--- config.mk ---
export PLATFORM = asap7
export DESIGN_NAME = core_array_stream_flat
export DESIGN_NICKNAME = d
export VERILOG_FILES = /design/src/rtl/core_array_stream_if.sv /design/src/rtl/core_array_stream.sv /design/src/flat_wrapper.sv
export SDC_FILE = /design/constraint.sdc
export NUM_CORES = 1
export LEC_CHECK = 0
export BUFFER_PORTS_ARGS = -buffer_cell BUFx2_ASAP7_75t_R
export CAP_MARGIN = 5
export CORE_ASPECT_RATIO = 0.7
export CORE_MARGIN = 1
export CORE_UTILIZATION = 35
export CORNER = BC
export DETAILED_ROUTE_END_ITERATION = 12
export SLEW_MARGIN = 20
export SYNTH_ARGS = -nofsm -noshare
export SYNTH_HDL_FRONTEND = slang
export SYNTH_HIERARCHICAL = 1
export SYNTH_MINIMUM_KEEP_SIZE = 0
export SYNTH_SLANG_ARGS = --single-unit
--- constraint.sdc ---
# times in ps, capacitances in fF
create_clock -name clk -period 210 [get_ports clk]
set_input_delay 31.5 -clock clk [delete_from_list [all_inputs] [get_ports clk]]
set_output_delay 31.5 -clock clk [all_outputs]
set_load 1 [all_outputs]
--- src/rtl/core_array_stream_if.sv ---
// Command and readout bus of core_array_stream.
//   opcode/execute/cmd_ready : command input from the sequencer
//   valid_bit/output_bit     : single-bit READ_BIT result
//   out_valid/out_ready/out_data : packed readout word stream
// master = sequencer/consumer side, slave = core_array_stream.
interface core_array_stream_if #(
  parameter int unsigned OUT_WIDTH = 8
) ();
  logic [13:0]          opcode;
  logic                 execute;
  logic                 cmd_ready;
  logic                 valid_bit;
  logic                 output_bit;
  logic                 out_valid;
  logic                 out_ready;
  logic [OUT_WIDTH-1:0] out_data;

  modport master (
    output opcode, execute, out_ready,
    input  cmd_ready, valid_bit, output_bit, out_valid, out_data
  );

  modport slave (
    input  opcode, execute, out_ready,
    output cmd_ready, valid_bit, output_bit, out_valid, out_data
  );
endinterface

--- src/rtl/core_array_stream.sv ---
// core_array_stream: array of NR_CORES cores on a shared opcode bus with
// additive selection masks; accumulator LSBs are read out one bit at a time,
// packed LSB-first into OUT_WIDTH-bit words and queued in a FIFO_DEPTH FIFO.
// Ports:
//   clk   : rising-edge clock
//   rst   : asynchronous active-high reset
//   s_if  : core_array_stream_if.slave (command, bit readout, word stream)

// Minimal processing core: 11-bit accumulator driven by opcodes with
// opcode[13]=1; opcode[12:11] selects LOAD/ADD/XOR of the 11-bit immediate.
// No reset: the accumulator survives array resets.
module core (
  input  logic        clk,
  input  logic        i_execute,
  input  logic [13:0] i_opcode,
  output logic        o_accu_lsb
);
  localparam int unsigned ACC_W = 11;

  logic [ACC_W-1:0] r_accu;
  logic [ACC_W-1:0] w_imm;

  assign w_imm = i_opcode[ACC_W-1:0];

  // Array-level opcodes (opcode[13]=0) are ignored by the core.
  always_ff @(posedge clk) begin
    if (i_execute && i_opcode[13]) begin
      case (i_opcode[12:11])
        2'b00:   r_accu <= w_imm;
        2'b01:   r_accu <= r_accu + w_imm;
        2'b10:   r_accu <= r_accu ^ w_imm;
        default: r_accu <= r_accu;
      endcase
    end
  end

  assign o_accu_lsb = r_accu[0];
endmodule

module core_array_stream #(
  parameter int unsigned NR_CORES   = 4,
  parameter int unsigned OUT_WIDTH  = 8,
  parameter int unsigned FIFO_DEPTH = 4
) (
  input logic             clk,
  input logic             rst,
  core_array_stream_if.slave s_if
);
  localparam int unsigned FILL_W = $clog2(OUT_WIDTH + 1);
  localparam int unsigned PTR_W  = $clog2(FIFO_DEPTH);
  localparam int unsigned CNT_W  = $clog2(FIFO_DEPTH + 1);

  logic [NR_CORES-1:0]  r_mask;
  logic [NR_CORES-1:0]  w_core_exec;
  logic [NR_CORES-1:0]  w_accu_lsb;
  logic [NR_CORES-1:0]  w_sel_oh;

  logic [OUT_WIDTH-1:0] r_pack;
  logic [FILL_W-1:0]    r_fill;
  logic                 r_valid_bit;
  logic                 r_output_bit;

  logic [OUT_WIDTH-1:0] r_mem [FIFO_DEPTH];
  logic [PTR_W-1:0]     r_wr_ptr;
  logic [PTR_W-1:0]     r_rd_ptr;
  logic [CNT_W-1:0]     r_count;

  logic                 w_fifo_full;
  logic                 w_out_valid;
  logic                 w_accept;
  logic                 w_is_arr;
  logic [4:0]           w_idx;
  logic [7:0]           w_code;
  logic                 w_do_sel;
  logic                 w_do_add;
  logic                 w_do_all;
  logic                 w_do_read;
  logic                 w_do_flush;
  logic                 w_bit;
  logic [OUT_WIDTH-1:0] w_pack_set;
  logic [FILL_W-1:0]    w_fill_inc;
  logic                 w_word_done;
  logic                 w_push;
  logic [OUT_WIDTH-1:0] w_push_data;
  logic                 w_pop;

  // Command acceptance and array opcode decode.
  assign w_fifo_full = (r_count == CNT_W'(FIFO_DEPTH));
  assign w_accept    = s_if.execute & ~w_fifo_full;
  assign w_is_arr    = w_accept & ~s_if.opcode[13];
  assign w_idx       = s_if.opcode[12:8];
  assign w_code      = s_if.opcode[7:0];
  assign w_do_sel    = w_is_arr & (w_code == 8'hBF);
  assign w_do_add    = w_is_arr & (w_code == 8'h3F);
  assign w_do_all    = w_is_arr & (w_code == 8'hFF);
  assign w_do_read   = w_is_arr & (w_code == 8'h7F);
  assign w_do_flush  = w_is_arr & (w_code == 8'h5F);

  // Core instances; w_sel_oh is one-hot(idx) and all-zero for idx >= NR_CORES,
  // which covers the out-of-range SELECT, SELECT_ADD and READ_BIT cases.
  for (genvar y = 0; y < NR_CORES; y++) begin : g_core
    assign w_sel_oh[y]    = (w_idx == 5'(y));
    assign w_core_exec[y] = w_accept & r_mask[y];

    core u_core (
      .clk        (clk),
      .i_execute  (w_core_exec[y]),
      .i_opcode   (s_if.opcode),
      .o_accu_lsb (w_accu_lsb[y])
    );
  end

  assign w_bit = |(w_accu_lsb & w_sel_oh);

  // Packer next-state and FIFO push decision.
  assign w_pack_set  = r_pack | (OUT_WIDTH'(w_bit) << r_fill);
  assign w_fill_inc  = r_fill + FILL_W'(1);
  assign w_word_done = (w_fill_inc == FILL_W'(OUT_WIDTH));
  assign w_push      = (w_do_read & w_word_done) | (w_do_flush & (r_fill != '0));
  assign w_push_data = w_do_read ? w_pack_set : r_pack;

  assign w_out_valid = (r_count != '0);
  assign w_pop       = w_out_valid & s_if.out_ready;

  // Selection mask.
  always_ff @(posedge clk or posedge rst) begin
    if (rst) begin
      r_mask <= '1;
    end else if (w_do_sel) begin
      r_mask <= w_sel_oh;
    end else if (w_do_add) begin
      r_mask <= r_mask | w_sel_oh;
    end else if (w_do_all) begin
      r_mask <= '1;
    end
  end

  // Single-bit readout.
  always_ff @(posedge clk or posedge rst) begin
    if (rst) begin
      r_valid_bit  <= 1'b0;
      r_output_bit <= 1'b0;
    end else begin
      r_valid_bit <= w_do_read;
      if (w_do_read) begin
        r_output_bit <= w_bit;
      end
    end
  end

  // Packer: clears whenever its word is pushed.
  always_ff @(posedge clk or posedge rst) begin
    if (rst) begin
      r_pack <= '0;
      r_fill <= '0;
    end else if (w_push) begin
      r_pack <= '0;
      r_fill <= '0;
    end else if (w_do_read) begin
      r_pack <= w_pack_set;
      r_fill <= w_fill_inc;
    end
  end

  // FIFO storage; contents are masked by out_valid so no reset is needed.
  always_ff @(posedge clk) begin
    if (w_push) begin
      r_mem[r_wr_ptr] <= w_push_data;
    end
  end

  // FIFO pointers (power-of-two depth wraps naturally) and occupancy.
  always_ff @(posedge clk or posedge rst) begin
    if (rst) begin
      r_wr_ptr <= '0;
      r_rd_ptr <= '0;
      r_count  <= '0;
    end else begin
      if (w_push) begin
        r_wr_ptr <= r_wr_ptr + PTR_W'(1);
      end
      if (w_pop) begin
        r_rd_ptr <= r_rd_ptr + PTR_W'(1);
      end
      case ({w_push, w_pop})
        2'b10:   r_count <= r_count + CNT_W'(1);
        2'b01:   r_count <= r_count - CNT_W'(1);
        default: r_count <= r_count;
      endcase
    end
  end

  assign s_if.cmd_ready  = ~w_fifo_full;
  assign s_if.valid_bit  = r_valid_bit;
  assign s_if.output_bit = r_output_bit;
  assign s_if.out_valid  = w_out_valid;
  assign s_if.out_data   = w_out_valid ? r_mem[r_rd_ptr] : '0;
endmodule

--- src/flat_wrapper.sv ---
// flat-port wrapper written by rule: the top's interface ports become plain ports
module core_array_stream_flat 
#(
  parameter int unsigned NR_CORES   = 4,
  parameter int unsigned OUT_WIDTH  = 8,
  parameter int unsigned FIFO_DEPTH = 4
)
  (clk, rst, s_if_opcode, s_if_execute, s_if_out_ready, s_if_cmd_ready, s_if_valid_bit, s_if_output_bit, s_if_out_valid, s_if_out_data);
  core_array_stream_if #(.OUT_WIDTH(OUT_WIDTH)) s_if_i ();
  input logic clk;
  input logic rst;
  input wire logic [$bits(s_if_i.opcode)-1:0] s_if_opcode;
  input wire logic [$bits(s_if_i.execute)-1:0] s_if_execute;
  input wire logic [$bits(s_if_i.out_ready)-1:0] s_if_out_ready;
  output wire logic [$bits(s_if_i.cmd_ready)-1:0] s_if_cmd_ready;
  output wire logic [$bits(s_if_i.valid_bit)-1:0] s_if_valid_bit;
  output wire logic [$bits(s_if_i.output_bit)-1:0] s_if_output_bit;
  output wire logic [$bits(s_if_i.out_valid)-1:0] s_if_out_valid;
  output wire logic [$bits(s_if_i.out_data)-1:0] s_if_out_data;
  assign s_if_i.opcode = s_if_opcode;
  assign s_if_i.execute = s_if_execute;
  assign s_if_i.out_ready = s_if_out_ready;
  assign s_if_cmd_ready = s_if_i.cmd_ready;
  assign s_if_valid_bit = s_if_i.valid_bit;
  assign s_if_output_bit = s_if_i.output_bit;
  assign s_if_out_valid = s_if_i.out_valid;
  assign s_if_out_data = s_if_i.out_data;
  core_array_stream #(.NR_CORES(NR_CORES), .OUT_WIDTH(OUT_WIDTH), .FIFO_DEPTH(FIFO_DEPTH)) u_core (.clk(clk), .rst(rst), .s_if(s_if_i));
endmodule
==> reports/results.tsv, run 1 <==
stage	metric	value	unit
power_and_ir_drop	vdd_ir_drop_max	6.44	mV
grt	grt_max_degree	35	
synth	synthFlopType	DFFHQNx1	
power_and_ir_drop	switching_share	30.7	%
sta	maxSlewViolCount	0	
place	dp_cells	514	
critical_path	regToRegSetupSlack	4	ps
synth	syn_inst	373	
run_status	status	finished, violations left	
synth	yosysTopAreaCell	DFFHQNx1	
critical_path	cpPeakStageDelay	49	ps
critical_path	start_kind	register	
synth	yosys_warnings	37	
detailed_routing	wirelength	1020	um
detailed_routing	route.m3.wl	440	um
detailed_routing	drc_errors	0	
detailed_routing	drtAntennaViolNets	0	
synth	yosysSeqAreaShare	40.2	%
die	num_rows	36	
critical_path	cp_num_buf_inv	2	
detailed_routing	viasPerCell	6.71	
cts	ctsHoldBuffers	0	
sta	slew_headroom	66.6	%
synth	synth.avg_cell_area	0.133	um^2
power_and_ir_drop	p_seq_share	30.1	%
sta	finClkSkew	3.62	ps
sta	tightest_slew	107	ps
cts	root_buffer	BUFx4	
finish	post-route-util	43.8	%
synth	yosysUniqueCellTypes	35	
finish	finalNonFillerCells	538	
finish	area_growth	21.5	%
detailed_routing	wl_m4	73	um
place	place_congestion	0.570	
cts	path_clk_slew	17	ps
sta	fin_crit	222	ps
synth	synth_area	49.7	um^2
critical_path	required	179	ps
die	io_pins	30	
detailed_routing	drt-initial-drc-count	112	
cts	insertion_delay	47	ps
cts	numCtsBuffers	9	
finish	final_cell_area	60.4	um^2
die	core	138	um^2
power_and_ir_drop	clock_power_share	30.2	%
place	hpwlAfterDp	779	um
grt	grt_pass1_vias	3255	
die	start_util	36.0	%
grt	grt_pass1_wl	1620	um
sta	finalHoldViolCount	0	
finish	drive_above_1_share	37.6	%
power_and_ir_drop	power_density	23800	nW/um^2
die	die-area	194	um^2
synth	synth_most_common_cell	INVx1	
cts	htree_levels	3	
die	die_h	12.0	um
critical_path	worstPathCellList	BUFx10 -> NAND2x1 -> OA211x2 -> OA21x2 -> BUFx2	
cts	clk_path_buf_depth	2	
critical_path	cp_slowest_cell	DFFASRHQNx1	
critical_path	arrival	190	ps
power_and_ir_drop	p_sw	0.441	mW
synth	ys_ff_latch	61	
synth	synth_top_area_share	21.1	%
detailed_routing	dr_total_vias	3610	
sta	setup_slack	-11.5	ps
finish	antennaDiodeCount	0	
finish	fillCellCount	696	
sta	rsz0062_at_grt	yes	
power_and_ir_drop	p_int	0.998	mW
critical_path	critical_path_peak_fanout	17	
power_and_ir_drop	power.leakage	38.2	nW
detailed_routing	highest_layer	M5	
place	portBuffers	29	
place	dp_slack	0.0909	ps
finish	layout.nets	479	
cts	cts_sinks	61	
sta	fin_crit_sh	105	%
sta	setup_viol	8	
run_status	violations	setup timing	
grt	grt.total_usage	6.47	%
grt	grt_overflow	0	
die	die_x	16.2	um
synth	synthTopCellsByArea	DFFHQNx1 (21%), DFFASRHQNx1 (19%), NAND2x1 (6.0%)	
worst_hold_path	hp-class	in2async	
sta	fmax	4.51	GHz
synth	async_reset_ff_share	41.0	%
critical_path	critical_path.top_delay_family	flip-flops	
detailed_routing	first_pass_iters	4	
power_and_ir_drop	comb_power_share	39.6	%
flow_run	max_cap_violations	0	
critical_path	cp-end-kind	output port	
cts	cts_tree	done	
critical_path	worstSetupPathType	reg2out	
synth	yosys-top-cells-count	INVx1 (57), DFFHQNx1 (36), NAND2x1 (34)	
detailed_routing	wl_m2	479	um
place	placed_area	56.7	um^2
detailed_routing	routedWlPerCell	1.90	um
## flip-flops by register name, indices dropped and copies added, names as in the netlist
register / cells
u_core/s_if.output_bit: 1
u_core/r_wr_ptr: 2
u_core/r_pack: 8
u_core/r_fill: 4
u_core/r_rd_ptr: 2
u_core/s_if.valid_bit: 1
u_core/r_mask: 4
u_core/g_core.u_core/r_accu: 4
u_core/r_mem: 32
u_core/r_count: 3
## cells in the final DEF (no fill, tap or decap), types with 2 or more instances in the layout
| master | instances |
|---|---|
| XNOR2x2 | 9 |
| BUFx2 | 23 |
| AOI21x1 | 20 |
| AND3x1 | 11 |
| BUFx3 | 40 |
| OR3x1 | 9 |
| BUFx6f | 8 |
| AO211x2 | 2 |
| BUFx4 | 10 |
| AO32x1 | 8 |
| BUFx12 | 2 |
| INVx1 | 56 |
| AND2x2 | 16 |
| AND2x4 | 2 |
| DFFHQNx1 | 36 |
| OA211x2 | 23 |
| XNOR2x1 | 4 |
| AND5x1 | 2 |
| AOI211x1 | 5 |
| OA21x2 | 26 |
| AO21x1 | 10 |
| OAI21x1 | 6 |
| NOR2x1 | 11 |
| DFFASRHQNx1 | 25 |
| NAND2x1 | 33 |
| OR4x1 | 10 |
| TIEHIx1 | 25 |
| AND4x1 | 16 |
## kinds of logic after synthesis
logic type	share of synthesized area, %
compound gates	23.6
other cells	0.0880
xor+xnor	4.31
buf+inv	8.50
flops	40.2
simple gates	23.3
## worst register-to-register path: stages (launching register included)
cell and delay (ps):
DFFASRHQNx1 46, AND2x4 20, BUFx6f 13, BUFx6f 12
NAND2x1 9, AND5x1 32, AND5x2 26, XNOR2x2 22
AND2x2 14
## power groups by stage
stage / combinational, mW / clock (mW) / sequential (mW)
after floorplan: 0.381 / 0 / 0.444
after global placement: 0.499 / 0 / 0.445
after detailed placement: 0.502 / 0 / 0.446
after CTS: 0.564 / 0.439 / 0.432
after global routing: 0.596 / 0.453 / 0.435
final: 0.570 / 0.435 / 0.433
## area by class of cell
class / count / area (um^2) / area share (%)
clock inverter: 4 / 0.612 / 1.01
timing repair buffer: 73 / 6.65 / 11.0
inverter: 57 / 2.51 / 4.15
tap: 72 / 2.10 / 3.47
multi-input combinational: 234 / 25.7 / 42.5
clock buffer: 12 / 1.82 / 3.02
sequential: 61 / 20.0 / 33.1
tie: 25 / 1.09 / 1.81
## what timing repair did
| action | 4_1_cts | 5_1_grt |
|---|---|---|
| resized for setup | 14 | 1 |
| cloned | 1 | 1 |
| setup buffers | 2 | 4 |
| setup endpoints to repair | 8 | 27 |
| pin swaps | 3 | 5 |
## metrics by stage
step,TNS [ps],hold WS (ps),total power [mW]
2_1_floorplan,-118,35.2,0.826
3_3_place_gp,0,36.3,0.945
3_5_place_dp,0,36.7,0.948
4_1_cts,-41.2,6.44,1.43
5_1_grt,-128,7.06,1.48
6_report,-64.8,7.75,1.44
## per-layer routing
layer | global-route usage [%] | vias up
M4 | 2.14 | 30
M1 | - | 1428
M3 | 10.7 | 160
M5 | 1.79 | 0
M2 | 17.4 | 1992
M6 | 0 | 0
M7 | 0 | -
## final timing paths
path | startpoint | endpoint | cells past startpoint
worst max-delay path | u_core/r_rd_ptr[0] | s_if_out_data[5] | 5
worst min-delay path | rst | u_core/r_fill[2] | 2
worst max register to register | u_core/r_count[0] | u_core/r_fill[0] | 8
worst min register to register | u_core/r_mem[3][5] | u_core/r_mem[3][5] | 1
max in group asynchronous | rst | u_core/r_pack[0] | 3
min in group clk | s_if_execute | u_core/s_if.valid_bit | 3
Note: power is estimated with default switching activity, not from simulation.
==> inputs of run 2 (changes only) <==
ABC_AREA = 1   (was not set)
==> reports/results.tsv, run 2 <==
stage	metric	value	unit	change
synth	synthFlopType	DFFHQNx1		unchanged
critical_path	worstRegToRegCells	10		was 8
run_status	violations	setup timing		unchanged
critical_path	critical_path_peak_fanout	15		was 17
critical_path	worstSetupPathType	reg2out		unchanged
synth	yosysSeqAreaShare	39.4	%	was 40.2%
finish	finalNonFillerCells	593		was 538
run_status	status	finished, violations left		unchanged
place	dp_cells	550		was 514
worst_hold_path	hp-class	in2async		unchanged
flow_run	max_cap_violations	0		unchanged
place	placed_area	59.1	um^2	was 56.7 um^2
place	portBuffers	29		unchanged
power_and_ir_drop	p_int	1.03	mW	was 0.998 mW
synth	ys_ff_latch	61		unchanged
detailed_routing	highest_layer	M5		unchanged
grt	grt.total_usage	6.33	%	was 6.47%
detailed_routing	drt-initial-drc-count	38		was 112
die	die_x	16.4	um	was 16.2 um
sta	finalHoldViolCount	0		unchanged
finish	top_regs	u_core/r_mem: 32 flops, u_core/r_pack: 8 flops		unchanged
detailed_routing	wl_m2	396	um	was 479 um
cts	ctsHoldBuffers	0		unchanged
cts	cts_tree	done		unchanged
synth	yosysTopAreaCell	DFFHQNx1		unchanged
critical_path	rr_startpoint	u_core/r_count[0]		unchanged
power_and_ir_drop	clock_power_share	24.8	%	was 30.2%
finish	largest_reg_flops	32		unchanged
power_and_ir_drop	power_density	23400	nW/um^2	was 23800 nW/um^2
critical_path	crit_start	u_core/r_rd_ptr[1]		was u_core/r_rd_ptr[0]
synth	async_reset_ff_share	41.0	%	unchanged
power_and_ir_drop	power.leakage	44.8	nW	was 38.2 nW
sta	timing.hold.ws	11.8	ps	was 7.75 ps
finish	layout.nets	532		was 479
detailed_routing	wl_m4	81	um	was 73 um
cts	path_clk_slew	17	ps	about the same
synth	synth.avg_cell_area	0.129	um^2	was 0.133 um^2
critical_path	worstPathCellList	BUFx6f -> AO21x1 -> AO21x1 -> AOI21x1 -> BUFx3		was BUFx10 -> NAND2x1 -> OA211x2 -> OA21x2 -> BUFx2
grt	grt_max_degree	18		was 35
cts	clk_path_buf_depth	2		unchanged
grt	grt_pass1_wl	1590	um	was 1620 um
synth	synth_area	50.8	um^2	was 49.7 um^2
sta	fin_crit	219	ps	was 222 ps
power_and_ir_drop	p_sw	0.525	mW	was 0.441 mW
detailed_routing	first_pass_iters	4		unchanged
cts	numCtsBuffers	9		unchanged
sta	setup_slack	-9.03	ps	was -11.5 ps
finish	final_cell_mix	INVx1 (64), BUFx3 (50), AO21x1 (42), OAI21x1 (37), DFFHQNx1 (36)		was INVx1 (56), BUFx3 (40), DFFHQNx1 (36), NAND2x1 (33), OA21x2 (26)
sta	maxSlewViolCount	0		unchanged
synth	syn_inst	394		was 373
cts	htree_levels	3		unchanged
sta	setup_viol	44		was 8
sta	fmax	4.57	GHz	was 4.51 GHz
detailed_routing	route.m3.wl	449	um	was 440 um
sta	rsz0062_at_grt	yes		unchanged
critical_path	start_kind	register		unchanged
finish	antennaDiodeCount	0		unchanged
synth	synth_top_area_share	20.7	%	was 21.1%
detailed_routing	drc_errors	0		unchanged
detailed_routing	drtAntennaViolNets	0		unchanged
detailed_routing	routedWlPerCell	1.62	um	was 1.90 um
synth	synth_most_common_cell	INVx1		unchanged
sta	finClkSkew	3.00	ps	was 3.62 ps
die	die_h	12.1	um	was 12.0 um
critical_path	cp_slowest_cell	DFFASRHQNx1		unchanged
finish	final_cell_area	66.2	um^2	was 60.4 um^2
sta	slew_headroom	62.1	%	was 66.6%
grt	grt_pass1_vias	3436		was 3255
critical_path	required	179	ps	about the same
synth	yosys-top-cells-count	INVx1 (69), NAND2x1 (45), AO21x1 (42)		was INVx1 (57), DFFHQNx1 (36), NAND2x1 (34)
power_and_ir_drop	p_seq_share	31.4	%	was 30.1%
power_and_ir_drop	switching_share	33.8	%	was 30.7%
critical_path	cp_num_buf_inv	2		unchanged
cts	insertion_delay	46	ps	was 47 ps
synth	yosysUniqueCellTypes	25		was 35
sta	fin_crit_sh	104	%	was 105%
critical_path	cp-end-kind	output port		unchanged
synth	synthTopCellsByArea	DFFHQNx1 (21%), DFFASRHQNx1 (19%), OAI21x1 (8.5%)		was DFFHQNx1 (21%), DFFASRHQNx1 (19%), NAND2x1 (6.0%)
critical_path	r2r_end	u_core/r_mem[0][7]		was u_core/r_fill[0]
critical_path	cpPeakStageDelay	52	ps	was 49 ps
critical_path	crit_top_cell	AO21x1		
detailed_routing	viasPerCell	6.02		was 6.71
power_and_ir_drop	total_power	1.55	mW	was 1.44 mW
critical_path	critical_path.top_delay_family	flip-flops		unchanged
critical_path	arrival	188	ps	was 190 ps
detailed_routing	wirelength	962	um	was 1020 um
die	io_pins	30		unchanged
detailed_routing	dr_total_vias	3572		was 3610
place	hpwlAfterDp	724	um	was 779 um
synth	yosys_warnings	37		unchanged
power_and_ir_drop	vdd_ir_drop_max	6.04	mV	was 6.44 mV
cts	root_buffer	BUFx4		unchanged
finish	drive_above_1_share	34.7	%	was 37.6%
finish	area_growth	30.5	%	was 21.5%
die	die-area	198	um^2	was 194 um^2
finish	regMostFlops	u_core/r_mem		unchanged
die	core	143	um^2	was 138 um^2
power_and_ir_drop	comb_power_share	43.8	%	was 39.6%
place	place_congestion	0.536		was 0.570
cts	cts_sinks	61		unchanged
finish	post-route-util	46.1	%	was 43.8%
sta	tightest_slew	121	ps	was 107 ps
finish	layout_commonest_cell	INVx1		unchanged
critical_path	regToRegSetupSlack	-6	ps	was 4 ps
die	start_util	35.4	%	was 36.0%
grt	grt_overflow	0		unchanged
die	num_rows	37		was 36
[run 2: cell type report]
| cell class | instances | area, um^2 |
|---|---|---|
| clock buffer | 13 | 1.74 |
| clock inverter | 3 | 0.219 |
| fill | 732 | 77.3 |
| inverter | 69 | 3.13 |
| multi-input combinational | 255 | 28.8 |
| sequential | 61 | 20.0 |
| tap | 74 | 2.16 |
| tie | 25 | 1.09 |
| timing repair buffer | 93 | 9.16 |
[run 2: kinds of logic after synthesis]
family,after synthesis,share of synthesized area (%)
flops,61,39.4
compound gates,111,23.2
buf+inv,77,7.38
simple gates,134,26.7
xor+xnor,10,3.27
other cells,1,0.0862
[run 2: repair_timing]
item,CTS,global route
hold endpoints to repair,0,0
pin swaps,14,31
resized for setup,29,32
cloned,2,0
setup endpoints to repair,20,54
setup buffers,12,13
[run 2: per-layer routing]
metal | up-vias | global-route usage (%)
M7 | - | 0
M6 | 0 | 0
M5 | 0 | 2.31
M4 | 36 | 2.02
M3 | 127 | 11.5
M2 | 1955 | 15.4
M1 | 1454 | -
[run 2: stage by stage]
stage               setup TNS [ps]  setup slack (ps)
CTS                           -106             -8.28
global route                  -541             -15.8
floorplan                     -970             -38.1
global placement                 0             0.161
finish                        -136             -9.03
detailed placement           -5.76             -1.45
[run 2: power groups by stage]
stage	Clock, mW	Sequential (mW)	Combinational, mW
finish	0.385	0.488	0.679
global placement	0	0.498	0.594
global route	0.405	0.490	0.714
floorplan	0	0.506	0.427
detailed placement	0	0.499	0.597
CTS	0.390	0.489	0.654
[run 2: worst max-delay path by stage]
stage,slack (ps),depth (start not counted),to
6_report,-9,5,s_if_out_data[1]
5_1_grt,-16,5,s_if_out_data[1]
4_1_cts,-8,5,s_if_out_data[1]
3_5_place_dp,-1,11,u_core/r_mem[3][3]
3_3_place_gp,0.2,13,u_core/r_mem[3][1]
2_1_floorplan,-38,11,u_core/r_mem[3][5]
==> inputs of run 3 (changes only) <==
CTS_BUF_LIST = BUFx16f_ASAP7_75t_R   (was not set)
==> reports/results.tsv, run 3 (same netlist as run 2, synthesis figures left out) <==
stage	metric	value	unit	change
detailed_routing	dr_total_vias	3522		was 3572
cts	ctsHoldBuffers	0		unchanged
sta	finalHoldViolCount	0		unchanged
detailed_routing	drtAntennaViolNets	0		unchanged
finish	layout_commonest_cell	INVx1		unchanged
die	die-area	198	um^2	unchanged
power_and_ir_drop	power_density	27700	nW/um^2	was 23400 nW/um^2
detailed_routing	wl_m2	395	um	was 396 um
detailed_routing	routedWlPerCell	1.64	um	was 1.62 um
sta	setup_slack	-0.0507	ps	was -9.03 ps
die	core	143	um^2	unchanged
place	hpwlAfterDp	724	um	unchanged
sta	slew_headroom	63.1	%	was 62.1%
detailed_routing	viasPerCell	6.05		was 6.02
sta	setup_viol	1		was 44
grt	grt_pass1_vias	3454		was 3436
cts	clk_path_buf_depth	2		unchanged
sta	fin_crit	210	ps	was 219 ps
flow_run	max_cap_violations	0		unchanged
cts	cts_sinks	61		unchanged
critical_path	cp-end-kind	register		was output port
cts	insertion_delay	38	ps	was 46 ps
grt	grt.total_usage	6.37	%	was 6.33%
critical_path	start_kind	register		unchanged
sta	finClkSkew	2.62	ps	was 3.00 ps
finish	regMostFlops	u_core/r_mem		unchanged
grt	grt_max_degree	18		unchanged
finish	largest_reg_flops	32		unchanged
finish	final_cell_mix	INVx1 (68), BUFx3 (43), AO21x1 (42), NOR2x1 (39), NAND2x1 (38)		was INVx1 (64), BUFx3 (50), AO21x1 (42), OAI21x1 (37), DFFHQNx1 (36)
die	start_util	35.4	%	unchanged
detailed_routing	drc_errors	0		unchanged
finish	top_regs	u_core/r_mem: 32 flops, u_core/r_pack: 8 flops		unchanged
grt	grt_overflow	0		unchanged
detailed_routing	drt-initial-drc-count	34		was 38
sta	maxSlewViolCount	0		unchanged
finish	antennaDiodeCount	0		unchanged
finish	drive_above_1_share	28.3	%	was 34.7%
finish	layout.nets	521		was 532
detailed_routing	first_pass_iters	4		unchanged
sta	tightest_slew	118	ps	was 121 ps
critical_path	worstSetupPathType	reg2reg		was reg2out
place	portBuffers	29		unchanged
run_status	violations	setup timing		unchanged
critical_path	critical_path_peak_fanout	6		was 15
cts	numCtsBuffers	9		unchanged
sta	rsz0062_at_grt	yes		unchanged
die	io_pins	30		unchanged
power_and_ir_drop	total_power	1.79	mW	was 1.55 mW
finish	area_growth	27.5	%	was 30.5%
power_and_ir_drop	vdd_ir_drop_max	8.21	mV	was 6.04 mV
detailed_routing	highest_layer	M5		unchanged
cts	path_clk_slew	8	ps	was 17 ps
worst_hold_path	hp-class	in2async		unchanged
die	die_x	16.4	um	unchanged
run_status	status	finished, violations left		unchanged
critical_path	arrival	233	ps	was 188 ps
die	num_rows	37		unchanged
grt	grt_pass1_wl	1600	um	was 1590 um
die	die_h	12.1	um	unchanged
sta	timing.hold.ws	21.2	ps	was 11.8 ps
cts	cts_tree	done		unchanged
critical_path	required	233	ps	was 179 ps
finish	post-route-util	45.1	%	was 46.1%
power_and_ir_drop	power.leakage	42.1	nW	was 44.8 nW
detailed_routing	wirelength	955	um	was 962 um
place	place_congestion	0.536		unchanged
sta	fmax	4.76	GHz	was 4.57 GHz
detailed_routing	route.m3.wl	436	um	was 449 um
cts	root_buffer	BUFx16f		was BUFx4
sta	fin_crit_sh	100	%	was 104%
detailed_routing	wl_m4	90	um	was 81 um
cts	htree_levels	3		unchanged
## run 3: final cells by class
type	instances	area, um^2
Fill cell	730	78.8
Multi-Input combinational cell	255	27.5
Sequential cell	61	20.0
Timing Repair Buffer	82	7.41
Clock buffer	10	3.21
Inverter	69	3.08
Tap cell	74	2.16
Tie cell	25	1.09
Clock inverter	6	0.365
## run 3: critical path: stages (launching register included)
cell and delay, ps:
DFFASRHQNx1 47, NAND2x2 9, OAI21x1 16, NOR2x2 20
NAND2x2 16, BUFx3 21, INVx1 12, NAND2x1 13
NOR2x1 12, AOI21x1 10, OA21x2 16
## run 3: per-layer routing
| layer | up-vias | global-route usage, % |
|---|---|---|
| M6 | 0 | 0 |
| M4 | 34 | 2.64 |
| M3 | 154 | 11.5 |
| M7 | - | 0 |
| M2 | 1902 | 15.3 |
| M1 | 1432 | - |
| M5 | 0 | 2.04 |
## run 3: timing repair
action | 4_1_cts | 5_1_grt
setup buffers | 8 | 6
pin swaps | 5 | 28
setup endpoints to repair | 15 | 54
gates cloned | 1 | 1
gates resized for setup | 4 | 16
## run 3: per-stage QoR
step           std cells  TNS, ps  setup WS [ps]  area, um^2
2_1_floorplan        418     -970          -38.1        51.9
3_3_place_gp         550        0          0.161        59.1
3_5_place_dp         550    -5.76          -1.45        59.1
4_1_cts              575        0          0.265        63.6
5_1_grt              582     -265          -9.03        64.7
6_report             582  -0.0507        -0.0507        64.7
## run 3: path summary, 6_finish.rpt
path                                         from                      to  slack [ps]  depth (start not counted)
max                             u_core/r_count[0]        u_core/r_fill[2]       -0.05                         10
min                                           rst        u_core/r_fill[3]          21                          2
max reg2reg                     u_core/r_count[0]        u_core/r_fill[2]       -0.05                         10
min reg2reg                u_core/s_if.output_bit  u_core/s_if.output_bit          39                          1
max in group asynchronous                     rst        u_core/r_pack[2]         128                          3
min in group clk                   s_if_out_ready      u_core/r_rd_ptr[1]          24                          3
## run 3: report_power, final
part           total, mW  internal [mW]  switching (mW)  leakage (nW)
Sequential         0.494          0.458          0.0356          8.69
Combinational      0.638          0.326           0.313          30.0
Clock              0.658          0.441           0.217          3.47
